## src/rtl/masked_rand_source_pkg.sv

```systemverilog
// Shared definitions for the masked randomness source: LFSR geometry,
// feedback taps, controller state encoding and the share-pair count helper.
package masked_rand_source_pkg;

    localparam int LFSR_WIDTH = 64;

    // Feedback taps at bits 63, 62, 60 and 59.
    localparam logic [LFSR_WIDTH-1:0] LFSR_TAPS = 64'hD800_0000_0000_0000;

    typedef enum logic [1:0] {
        RS_IDLE   = 2'd0,
        RS_WARMUP = 2'd1,
        RS_RUN    = 2'd2
    } rand_state_t;

    // Number of share pairs (i<j) an HPC3 multiplier needs fresh randomness for.
    function automatic int num_quad(input int num_shares);
        return (num_shares * (num_shares - 1)) / 2;
    endfunction

endpackage

```

## src/rtl/masked_rand_source_lfsr_unrolled.sv

```systemverilog
// Combinational unrolling of the 64-bit Fibonacci LFSR: applies STEPS
// single-bit shifts in one cycle, so STEPS fresh bits enter the low end.
module lfsr_unrolled
    import masked_rand_source_pkg::*;
#(
    parameter int STEPS = 4
) (
    input  logic [LFSR_WIDTH-1:0] in_state,
    output logic [LFSR_WIDTH-1:0] out_state
);

    // Chain STEPS shifts; each new bit is the parity of the tapped bits.
    always_comb begin
        logic [LFSR_WIDTH-1:0] st;
        st = in_state;
        for (int i = 0; i < STEPS; i++) begin
            st = {st[LFSR_WIDTH-2:0], ^(st & LFSR_TAPS)};
        end
        out_state = st;
    end

endmodule

```

## src/rtl/masked_rand_source.sv

```systemverilog
// Fresh-randomness supplier for NUM_MULS masked HPC3 multipliers.
// Seed handshake loads the LFSR, a warm-up phase discards WARMUP_CYCLES
// cycle-steps, then one fresh OUT_BITS word is streamed per accepted transfer.
// Optional zero-state health checker: define RAND_SOURCE_HEALTH_EN.
module masked_rand_source
    import masked_rand_source_pkg::*;
#(
    parameter int NUM_SHARES    = 2,
    parameter int BIT_WIDTH     = 2,
    parameter int NUM_MULS      = 1,
    parameter int WARMUP_CYCLES = 16,
    localparam int NUM_QUAD     = num_quad(NUM_SHARES),
    localparam int OUT_BITS     = 2 * NUM_MULS * NUM_QUAD * BIT_WIDTH,
    localparam int HALF         = OUT_BITS / 2
) (
    input  logic                  in_clock,
    input  logic                  in_reset,
    input  logic [LFSR_WIDTH-1:0] in_seed,
    input  logic                  in_seed_valid,
    output logic                  out_seed_ready,
    output logic [HALF-1:0]       out_r,
    output logic [HALF-1:0]       out_p,
    output logic                  out_valid,
    input  logic                  in_ready,
    output logic                  out_error
);

    localparam int CW = (WARMUP_CYCLES < 2) ? 1 : $clog2(WARMUP_CYCLES + 1);

    generate
        if (OUT_BITS > LFSR_WIDTH || OUT_BITS == 0) begin : g_bad_width
            $error("masked_rand_source: OUT_BITS must be in 1..64");
        end
    endgenerate

    rand_state_t           state_reg, state_next;
    logic [LFSR_WIDTH-1:0] lfsr_reg, lfsr_next, lfsr_stepped;
    logic [CW-1:0]         cnt_reg, cnt_next;
    logic                  seed_ready_reg;
    logic                  seed_accept;

    lfsr_unrolled #(
        .STEPS(OUT_BITS)
    ) u_step (
        .in_state (lfsr_reg),
        .out_state(lfsr_stepped)
    );

    assign seed_accept    = in_seed_valid & seed_ready_reg;
    assign out_seed_ready = seed_ready_reg;
    assign out_valid      = (state_reg == RS_RUN);
    assign out_r          = lfsr_reg[HALF-1:0];
    assign out_p          = lfsr_reg[OUT_BITS-1:HALF];

`ifdef RAND_SOURCE_HEALTH_EN
    logic error_reg, error_next;
    assign out_error = error_reg;
`else
    assign out_error = 1'b0;
`endif

    // Controller registers; reset returns everything to the idle, zeroed state.
    always_ff @(posedge in_clock or posedge in_reset) begin
        if (in_reset) begin
            state_reg      <= RS_IDLE;
            lfsr_reg       <= '0;
            cnt_reg        <= '0;
            seed_ready_reg <= 1'b0;
        end else begin
            state_reg      <= state_next;
            lfsr_reg       <= lfsr_next;
            cnt_reg        <= cnt_next;
            seed_ready_reg <= 1'b1;
        end
    end

`ifdef RAND_SOURCE_HEALTH_EN
    // Sticky fault flag; only reset clears it.
    always_ff @(posedge in_clock or posedge in_reset) begin
        if (in_reset) begin
            error_reg <= 1'b0;
        end else begin
            error_reg <= error_next;
        end
    end
`endif

    // Next-state: warm-up steps unconditionally, RUN steps per transfer,
    // a zero state faults back to IDLE, and a seed accept overrides all.
    always_comb begin
        state_next = state_reg;
        lfsr_next  = lfsr_reg;
        cnt_next   = cnt_reg;
`ifdef RAND_SOURCE_HEALTH_EN
        error_next = error_reg;
`endif
        case (state_reg)
            RS_IDLE: begin
            end
            RS_WARMUP: begin
                lfsr_next = lfsr_stepped;
                cnt_next  = cnt_reg - CW'(1);
                if (cnt_reg == CW'(1)) begin
                    state_next = RS_RUN;
                end
            end
            RS_RUN: begin
                if (in_ready) begin
                    lfsr_next = lfsr_stepped;
                end
            end
            default: begin
                state_next = RS_IDLE;
            end
        endcase
`ifdef RAND_SOURCE_HEALTH_EN
        if (state_reg != RS_IDLE && lfsr_reg == '0) begin
            error_next = 1'b1;
            state_next = RS_IDLE;
        end
`endif
        if (seed_accept) begin
            lfsr_next  = (in_seed == '0) ? {{(LFSR_WIDTH-1){1'b0}}, 1'b1} : in_seed;
            cnt_next   = CW'(WARMUP_CYCLES);
            state_next = (WARMUP_CYCLES == 0) ? RS_RUN : RS_WARMUP;
        end
    end

endmodule

```

## config.mk

```make
export PLATFORM = ihp-sg13g2
export DESIGN_NAME = masked_rand_source
export DESIGN_NICKNAME = d
export VERILOG_FILES = /design/src/rtl/masked_rand_source_pkg.sv /design/src/rtl/masked_rand_source_lfsr_unrolled.sv /design/src/rtl/masked_rand_source.sv
export SDC_FILE = /design/constraint.sdc
export NUM_CORES = 1
export LEC_CHECK = 0
export CORE_ASPECT_RATIO = 0.8
export CORE_MARGIN = 17
export CORE_UTILIZATION = 45
export CTS_BUF_LIST = sg13g2_buf_16
export CTS_CLUSTER_SIZE = 8
export DETAILED_ROUTE_END_ITERATION = 10
export DONT_BUFFER_PORTS = 1
export MAX_ROUTING_LAYER = Metal4
export PLACE_DENSITY = 0.62
export SYNTH_ARGS = -nofsm -noshare
export SYNTH_HDL_FRONTEND = slang
export SYNTH_HIERARCHICAL = 1
export SYNTH_SLANG_ARGS = --single-unit
```

## constraint.sdc

```tcl
create_clock -name in_clock -period 3.7 [get_ports in_clock]
set_input_delay 0 -clock in_clock [delete_from_list [all_inputs] [get_ports in_clock]]
set_output_delay 0 -clock in_clock [all_outputs]
set_load 0.02 [all_outputs]
```

==> Yosys cells after proc, flatten, opt, wreduce, memory -nomap -nowiden <==
Index checks and enable logic that the tools add are counted.
W data, S select, Z words.
{ "word_totals": {"out_inout_bits": 7, "elab_cells": 32, "inputBits": 68, "ff_bits": 72} }
{ "op_classes": {"addsub": 1, "n_mux": 9, "eq_ne": 6, "reduce_logical": 11, "bitwise_logic": 1} }
{ "ops": {"columns": ["op", "count"], "rows": [
  ["$reduce_xor A64 Y1", 4],
  ["$mux W64", 3],
  ["$pmux W64 S2", 1],
  ["$logic_not A64 Y1", 1],
  ["$mux W5", 2],
  ["$eq A5 B1 Y1 const B", 1],
  ["$sub A5 B1 Y5 const B", 1],
  ["$mux W2", 2],
  ["$pmux W2 S2", 1],
  ["$reduce_and A2 Y1", 2],
  ["$ne A3 B1 Y1 const B", 1],
  ["$ne A3 B3 Y1 const B", 1],
  ["$reduce_bool A3 Y1", 1],
  ["$eq A2 B1 Y1 const B", 1],
  ["$eq A2 B2 Y1 const B", 1],
  ["$logic_not A2 Y1", 1],
  ["$ne A2 B1 Y1 const B", 1],
  ["$reduce_bool A2 Y1", 1],
  ["$reduce_or A2 Y1", 1],
  ["$and A1 B1 Y1", 1]
]} }

==> Longest topological paths before layout <==
Gate-level depths: netlist (run 1).
{ "logic_depth": {"ltp_word": 4, "ltp_mapped": 6} }

==> By module <==
Netlist (run 1), hierarchy kept.
{ "modules_own_cells": {"columns": ["mod", "area_each_um2", "cells_per_inst", "n_inst"], "rows": [
  ["masked_rand_source", 6724.2, 409, 1],
  ["lfsr_unrolled", 566.1, 69, 1]
]} }

==> Least setup slack after synthesis (run 1) <==
Ideal clock, no wire load.
{ "synth_path": {"path_kind": "register to register", "from": "register seed_ready_reg, in the netlist out_seed_ready", "to": "register lfsr_reg[0]", "n_path_buf": 3, "setup_time_ns": 0.138, "slack_ns": 2.794, "path_stages_with_launch": 7, "t_arrival_ns": 0.768, "t_required_ns": 3.562, "cell_sequence": "dfrbpq_1 and2_1 buf_2 buf_4 buf_2 nor2_1 a221oi_1"} }
{ "synth_via": {"elab_chain_cells": 3, "elab_cells_between_ends": 5, "cone_classes": "eq/ne (1); mux (1); bitwise (1); reduce/logical (2)"} }
{ "synth_lines": {"columns": ["element", "line", "source"], "rows": [
  ["from (decl)", "masked_rand_source.sv:39", "logic seed_ready_reg;"],
  ["from (signal assigned)", "masked_rand_source.sv:68", "seed_ready_reg <= 1'b0;"],
  ["from (signal assigned)", "masked_rand_source.sv:73", "seed_ready_reg <= 1'b1;"],
  ["$and A1 B1 Y1 *", "masked_rand_source.sv:49", "assign seed_accept = in_seed_valid & seed_ready_reg;"],
  ["$ne A3 B1 Y1 (no line) / $reduce_bool A3 Y1 (equally long branches)", null, null],
  ["$reduce_and A2 Y1 (no line)", null, null],
  ["to (signal assigned)", "masked_rand_source.sv:71", "lfsr_reg <= lfsr_next;"],
  ["to (decl)", "masked_rand_source.sv:37", "logic [LFSR_WIDTH-1:0] lfsr_reg, lfsr_next, lfsr_stepped;"]
]} }
Mark *: on every way between the ends. The rest lies on a longest branch, timed or not.
A chain may end at the register's enable or synchronous reset.

==> Worst setup path after layout (run 1) <==
{ "layout_path": {"from": "register seed_ready_reg, in the netlist out_seed_ready", "to": "register lfsr_reg[17]"} }
Same word-level chain as after synthesis.

==> flow_summary.toml, run 1 <==
[sta]
setup_violations = 0
final.period_utilization_pct = 48.0
clock-skew-final_ns = 0.00378
drv_fanout = 1
max_slew_margin_pct = 87.6
rsz0062_at_grt = "no"
final_max_slew_viol_count = 0
holdWs_ns = 0.0197
finalSetupTns_ns = 0
worst_pin_slew_ns = 0.312
finalHoldViolCount = 0
finalCriticalPeriod_ns = 1.77
fmax_ghz = 0.563

[min_path]
worstHoldPathCells = 2
hp-class = "in2reg"
min_from = "in_seed[63]"
hold_end = "lfsr_reg[63]"

[global_route]
grt_pass1_vias = 3529
grt_pass1_wl_um = 23900
grt_antenna_before_repair = 0
grt_overflow = 0
grt_max_degree = 17
grtUsageTotal_pct = 11.4

[final_layout]
design_area_mm2 = 0.00871
largest_register_ffs = 64
synthToLayoutAreaGrowth_pct = 19.5
nFillCells = 825
layout_commonest_cell = "a21oi_1"
nets = 586
layout-drive-gt1-share_pct = 5.15
antennaDiodeCount = 0
final_cell_mix = "a21oi_1, dfrbpq_1, nor2_1, dlygate4sd3_1, and2_1"

[status]
violations = "fanout limit"
status = "complete, but fails checks"

[die]
fp.dieH_um = 148
core_mm2 = 0.0155
row_count = 29
taps = 0
num_io_pins = 75
fp.dieW_um = 176
start_util_pct = 47.0
die-area_mm2 = 0.0261

[cts]
postCtsHoldBufs = 64
cts_root_buffer = "buf_16"
h-tree-depth = 4
clockBufferDepth = 2
clock_sink_count = 72
clk_latency_ns = 0.21
cts_resized = 0
clk_pin_slew_ns = 0.02
numCtsBuffers = 17
post-cts-setup-buffers = 0
cts_tree = "built"

[detailed_routing]
vias = 3227
ant_nets = 0
vias_per_cell = 6.16
drc = 0
wl_per_cell_um = 29.0
dr.first_iter.drc_count = 157
drt-total-wl_um = 15200
dr.pass1.iters = 4

[synth]
synthFlopType = "dfrbpq_1"
syn-num-nets = 546
synth_warnings = 4
synth-seq-cells = 72
syn_area_mm2 = 0.00729
avgSynthCellArea_um2 = 15.3
synth_cell_types = 28
ys_seq_area_share_pct = 48.4
synth_area_leaders = "dfrbpq_1, a21oi_1, and2_1"
post-synth-top-area-fraction_pct = 48.4
synth_cells = 478
synth_area_leader_cell = "dfrbpq_1"

[worst_setup_path]
crit_type = "reg2reg"
path_max_fanout = 8
end_kind = "flip-flop"
cp.arrival_ns = 1.86
start_kind = "flip-flop"
r2r-end = "lfsr_reg[17]"
crit_required_ns = 3.78
rrSetupSlack_ns = 1.93
r2r_cells = 9
r2r_start = "out_seed_ready"

[placed_design]
gp_congestion = 0.630
place_area_mm2 = 0.00685
hpwl_um = 10800
io_buffer_count = 0

[power]
peakVddDrop_uv = 4750
power_density_mw_per_mm2 = 392
p_leak_nw = 496

[job]
maxCapViolCount = 0
[synthesized netlist by cell type, types with 2 or more instances]
cell,n
nor4_2,9
buf_8,5
nand2b_1,2
xnor2_1,11
mux2_1,4
a21oi_1,123
and2_1,62
buf_1,70
nand4_1,4
buf_2,17
nand2_1,2
xor2_1,2
dfrbpq_1,72
nor2_1,68
nor3_1,2
o21ai_1,2
nor4_1,9
buf_4,2
inv_1,3
[layer usage]
layer / wire length, um / GRT usage (%) / up-vias
Metal1: - / - / 1689
Metal2: 8070 / 20.4 / 1486
Metal3: 6880 / 13.3 / 52
Metal4: 228 / 0 / 0
Metal5: 0 / - / -
[worst max-delay path, stage by stage, from the launching register on]
cell	delay [ns]
dfrbpq_1	0.25
nand2_1	0.18
nand3_1	0.18
buf_1	0.20
buf_1	0.18
buf_1	0.16
buf_1	0.18
buf_1	0.19
nor2_1	0.06
a21oi_1	0.08
[per-stage QoR]
step | power (W) | setup slack (ns) | util, % | instances
after global routing | 0.00359 | 1.78 | 56.1 | 524
final | 0.00342 | 1.93 | 56.1 | 524
after CTS | 0.00343 | 1.94 | 56.1 | 524
after detailed placement | 0.00242 | 1.94 | 44.1 | 435
after global placement | 0.00240 | 2.02 | 44.1 | 435
after floorplan | 0.00243 | 2.24 | - | 478
[final cells by class]
cell class / instances / area, um2 / share of cell area (%)
multi-input cells: 307 / 2920 / 33.6
clock inverters: 8 / 43.5 / 0.500
repair buffers: 115 / 1420 / 16.2
clock buffers: 17 / 771 / 8.85
inverters: 3 / 16.3 / 0.187
tie cells: 2 / 14.5 / 0.167
flip-flops and latches: 72 / 3530 / 40.5
[power by group]
part / internal (W) / switching (W)
Sequential: 0.00159 / 0.000151
Clock: 0.000668 / 0.000278
Combinational: 0.000371 / 0.000359
[cells by family (layout without fill, tap and decap cells)]
group | count (synthesis) | after routing | share of synthesized area [%]
DFF | 72 | 72 | 48.4
buffers and inverters | 97 | 143 | 11.3
muxes | 4 | 4 | 0.996
AOI/OAI and AO/OA | 126 | 126 | 15.8
xor gates and xnor gates | 13 | 13 | 2.59
and+or+nand+nor | 164 | 164 | 20.8
other | 2 | 2 | 0.199
[how the worst max path moves through the flow]
| stage | from | slack, ns | depth (start not counted) | to |
|---|---|---|---|---|
| floorplan | in_reset | 2.24 | 1 | cnt_reg[0] |
| CTS | out_seed_ready | 1.94 | 9 | lfsr_reg[12] |
| detailed placement | out_seed_ready | 1.94 | 9 | lfsr_reg[16] |
| global route | out_seed_ready | 1.78 | 9 | lfsr_reg[17] |
| finish | out_seed_ready | 1.93 | 9 | lfsr_reg[17] |
| global placement | out_seed_ready | 2.02 | 9 | lfsr_reg[12] |
Power figures use the tool's default switching activity.
==> run 2: changes to the inputs <==
PLACE_DENSITY = 0.64   (was 0.62)
clock period = 1.6 ns   (was 3.7 ns; I/O delays follow)
==> flow_summary.toml, run 2 (synthesis gave the netlist of run 1 again) <==
[min_path]
hp-class = "in2reg"
hold_end = "lfsr_reg[0]"
worstHoldPathCells = 4
min_from = "in_seed[23]"

[placed_design]
pre_cts_slack_ns = 0.322
io_buffer_count = 0
hpwl_um = 10700
gp_congestion = 0.610

[final_layout]
layout-drive-gt1-share_pct = 6.58
multiInputGateArea_mm2 = 0.00292
final_cell_mix = "a21oi_1, dfrbpq_1, nor2_1, dlygate4sd3_1, and2_1"
regArea_mm2 = 0.00353
antennaDiodeCount = 0
nets = 594
nFillCells = 830
layout_commonest_cell = "a21oi_1"
largest_register_ffs = 64
synthToLayoutAreaGrowth_pct = 21.1

[detailed_routing]
drt-total-wl_um = 15100
vias = 3293
dr.pass1.iters = 4
wl_metal3_um = 6750
metal2_length_um = 7950
dr_wl_metal4_um = 440
dr.first_iter.drc_count = 210
wl_per_cell_um = 28.4
ant_nets = 0
vias_per_cell = 6.19
drc = 0

[power]
p_leak_nw = 488
peakVddDrop_uv = 6870
power_density_mw_per_mm2 = 901

[worst_setup_path]
end_kind = "flip-flop"
r2r_cells = 7
start_kind = "flip-flop"
path_max_fanout = 8
critPathMaxStageDelay_ns = 0.24
cp-startpoint = "out_seed_ready"
cp.arrival_ns = 1.37
r2r_start = "out_seed_ready"
r2r-end = "lfsr_reg[19]"
crit_type = "reg2reg"
crit_path_cell_trace = "nand2_1, buf_1, buf_1, buf_1, and2_1, a21oi_1, a21oi_1"
rrSetupSlack_ns = 0.32
crit_path_top_delay_cell = "dfrbpq_1"
crit_top_cell = "buf_1"
crit_required_ns = 1.69

[sta]
fmax_ghz = 0.779
worst_pin_slew_ns = 0.337
setup_violations = 0
finalHoldViolCount = 0
drv_fanout = 1
final_max_slew_viol_count = 0
fin_ws_ns = 0.316
final.period_utilization_pct = 80.2
finalCriticalPeriod_ns = 1.28
finalSetupTns_ns = 0
max_slew_margin_pct = 86.5
clock-skew-final_ns = 0.00336
rsz0062_at_grt = "no"

[job]
maxCapViolCount = 0

[cts]
cts_root_buffer = "buf_16"
numCtsBuffers = 17
h-tree-depth = 4
cts_resized = 0
clock_sink_count = 72
clockBufferDepth = 2
cts_tree = "built"
clk_pin_slew_ns = 0.02
clk_latency_ns = 0.21

[global_route]
grt_antenna_before_repair = 0
grt_pass1_wl_um = 23900
grt_use_metal4_pct = 0.157
use_metal2_pct = 20.6
grt_pass1_vias = 3506
grtUsageTotal_pct = 11.4
use_metal3_pct = 13.0
top_usage_layer = "Metal2"
grt_max_degree = 17
grt_overflow = 0

[die]
fp.dieW_um = 176
num_io_pins = 75
taps = 0
fp.dieH_um = 148
row_count = 29
start_util_pct = 47.0
die-area_mm2 = 0.0261
core_mm2 = 0.0155

[status]
violations = "fanout limit"
status = "complete, but fails checks"
-- run 2: where the power goes --
group	internal [W]	switching [W]
clock network	0.00155	0.000628
logic	0.000908	0.000835
registers	0.00367	0.000360
total	0.00613	0.00182
-- run 2: repair_timing --
action | in CTS | in global routing
endpoints found under the hold margin | 65 | 0
hold buffers | 65 | 0
setup buffers | 0 | 0
-- run 2: layout make-up --
type	count	share of cell area (%)
Timing Repair Buffer	123	17.3
Clock inverter	8	0.493
Clock buffer	17	8.74
Inverter	3	0.185
Multi-Input combinational cell	307	33.1
Sequential cell	72	40.0
Tie cell	2	0.164
-- run 2: how the worst max path moves through the flow --
stage	endpoint	slack [ns]	cells past startpoint
after detailed placement	lfsr_reg[43]	0.32	6
after CTS	lfsr_reg[19]	0.29	7
after global placement	lfsr_reg[43]	0.30	6
after global routing	lfsr_reg[19]	0.16	7
after floorplan	cnt_reg[0]	0.14	1
final	lfsr_reg[19]	0.32	7
-- run 2: critical path: cells and delay by family, from the launching register on --
kind / cells / cell delay (ns)
buffers and inverters: 3 / 0.47
and+or+nand+nor: 2 / 0.27
DFF: 1 / 0.24
AOI/OAI and AO/OA: 2 / 0.18
-- run 2: per-layer routing --
layer | vias to the layer above | share of wire [%]
Metal1 | 1698 | -
Metal2 | 1516 | 53
Metal3 | 79 | 45
Metal4 | 0 | 2.9
Metal5 | - | 0
-- run 2: per-stage QoR --
step           area (um2)  power (W)  hold WS [ns]  utilization, %  std cells
2_1_floorplan        7290    0.00561         0.142               -        478
3_3_place_gp         6950    0.00562         0.146            44.8        442
3_5_place_dp         6950    0.00567         0.149            44.8        442
4_1_cts              8830    0.00798        0.0235            56.9        532
5_1_grt              8830    0.00836        0.0340            56.9        532
6_report             8830    0.00795        0.0346            56.9        532
==> run 3: changes to the inputs <==
clock period = 1.1 ns   (was 1.6 ns; I/O delays follow)
==> flow_summary.toml, run 3 (synthesis gave the netlist of run 1 again) <==
[placed_design]
dp_cells = 451
pre_cts_slack_ns = 0.0963
hpwl_um = 10800
io_buffer_count = 0
gp_congestion = 0.610

[final_layout]
layout_commonest_cell = "a21oi_1"
final_cells = 540
nFillCells = 790
largest_register_ffs = 64
antennaDiodeCount = 0
synthToLayoutAreaGrowth_pct = 24.5
layout-drive-gt1-share_pct = 12.0
regArea_mm2 = 0.00353
multiInputGateArea_mm2 = 0.00294
nets = 602
final_cell_mix = "a21oi_1, dfrbpq_1, nor2_1, dlygate4sd3_1, and2_1"

[sta]
clock-skew-final_ns = 0.0127
setup_violations = 0
final.period_utilization_pct = 91.2
fin_ws_ns = 0.0971
finalHoldViolCount = 0
finalCriticalPeriod_ns = 1.00
final_max_slew_viol_count = 0
fmax_ghz = 0.997
drv_fanout = 1
holdWs_ns = 0.0375
rsz0062_at_grt = "no"
max_slew_margin_pct = 90.3
finalSetupTns_ns = 0
worst_pin_slew_ns = 0.243

[cts]
clk_pin_slew_ns = 0.02
h-tree-depth = 4
clock_sink_count = 72
clockBufferDepth = 2
cts_tree = "built"
numCtsBuffers = 17
cts_root_buffer = "buf_16"
post-cts-setup-buffers = 0
clk_latency_ns = 0.22

[power]
power_w = 0.0117
power_density_mw_per_mm2 = 1290
peakVddDrop_uv = 8840
netSwitchingFraction_pct = 23.2
power.internal_w = 0.00899
p_leak_nw = 484
p_clk_share_pct = 26.9
power_frac_comb_pct = 22.8
p_seq_share_pct = 50.2
power_switching_w = 0.00272

[min_path]
hp-class = "in2reg"
min_from = "in_seed[63]"

[worst_setup_path]
path_max_fanout = 8
end_kind = "flip-flop"
start_kind = "flip-flop"
crit_path_cell_trace = "nand3b_1, nand3_1, buf_8, buf_4, buf_1, nor2_1, a21oi_1"
cp-startpoint = "state_reg[0]"
crit_path_top_delay_cell = "dfrbpq_1"
crit_type = "reg2reg"
r2r_start = "state_reg[0]"
critPathMaxStageDelay_ns = 0.19
crit_required_ns = 1.19
cp.arrival_ns = 1.09

[detailed_routing]
vias_per_cell = 6.16
drt-total-wl_um = 15100
ant_nets = 0
wl_per_cell_um = 28.0
dr.pass1.iters = 5
dr.first_iter.drc_count = 185
vias = 3327
drc = 0

[die]
core_mm2 = 0.0155
num_io_pins = 75
fp.dieW_um = 176
row_count = 29
start_util_pct = 47.0
die-area_mm2 = 0.0261
taps = 0
fp.dieH_um = 148

[global_route]
grt_max_degree = 17
use_metal2_pct = 20.7
top_usage_layer = "Metal2"
grt_pass1_wl_um = 24100
grt_use_metal4_pct = 0
use_metal3_pct = 13.3
grt_antenna_before_repair = 0
grt_pass1_vias = 3565
grtUsageTotal_pct = 11.5
grt_overflow = 0

[status]
violations = "fanout limit"
status = "complete, but fails checks"

[job]
maxCapViolCount = 0
## run 3: changes by cell type in the layout (fill, tap and decap cells not counted), sizes merged
cell	before	now
buf	75	84
dlygate4sd3	65	64
## run 3: repair_timing
| action | in CTS | in global routing |
|---|---|---|
| resized for setup | 0 | 9 |
| setup endpoints to repair | 0 | 28 |
| endpoints found under the hold margin | 63 | 2 |
| hold buffers | 63 | 1 |
## run 3: through the flow
stage | area (um2) | util, %
3_5_place_dp | 7200 | 46.4
6_report | 9080 | 58.5
5_1_grt | 9080 | 58.5
2_1_floorplan | 7290 | -
4_1_cts | 9040 | 58.2
3_3_place_gp | 7200 | 46.4
## run 3: layer usage
layer,wire length [um],part of all wire [%],vias up
Metal5,0,0,-
Metal4,344,2.3,0
Metal3,6800,45,55
Metal1,-,-,1724
Metal2,7970,53,1548
## run 3: critical path, delay by kind of cell (launching register included)
kind	cells	cell delay, ns
buffers and inverters	3	0.36
and+or+nand+nor	3	0.28
DFF	1	0.19
AOI/OAI and AO/OA	1	0.06
## run 3: area by class of cell
type / instances / area share, %
Timing Repair Buffer: 131 / 19.5
Sequential cell: 72 / 38.8
Multi-Input combinational cell: 307 / 32.3
Clock buffer: 17 / 8.49
Inverter: 3 / 0.200
Tie cell: 2 / 0.160
Clock inverter: 8 / 0.480
## run 3: final timing paths
| check | endpoint | slack (ns) | cells past startpoint |
|---|---|---|---|
| worst min register to register | lfsr_reg[33] | 0.30 | 2 |
| worst min-delay path | lfsr_reg[63] | 0.04 | 2 |
| worst max register to register | lfsr_reg[14] | 0.1 | 7 |
| worst max-delay path | lfsr_reg[14] | 0.1 | 7 |
| max in group asynchronous | lfsr_reg[34] | 0.67 | 3 |
| min in group asynchronous | lfsr_reg[55] | 0.09 | 2 |
## run 3: power by group through the flow
stage / combinational (W) / clock [W] / sequential [W]
after detailed placement: 0.00244 / 0 / 0.00590
after global routing: 0.00301 / 0.00330 / 0.00600
after global placement: 0.00238 / 0 / 0.00588
after floorplan: 0.00249 / 0 / 0.00567
final: 0.00267 / 0.00315 / 0.00588
after CTS: 0.00261 / 0.00319 / 0.00588
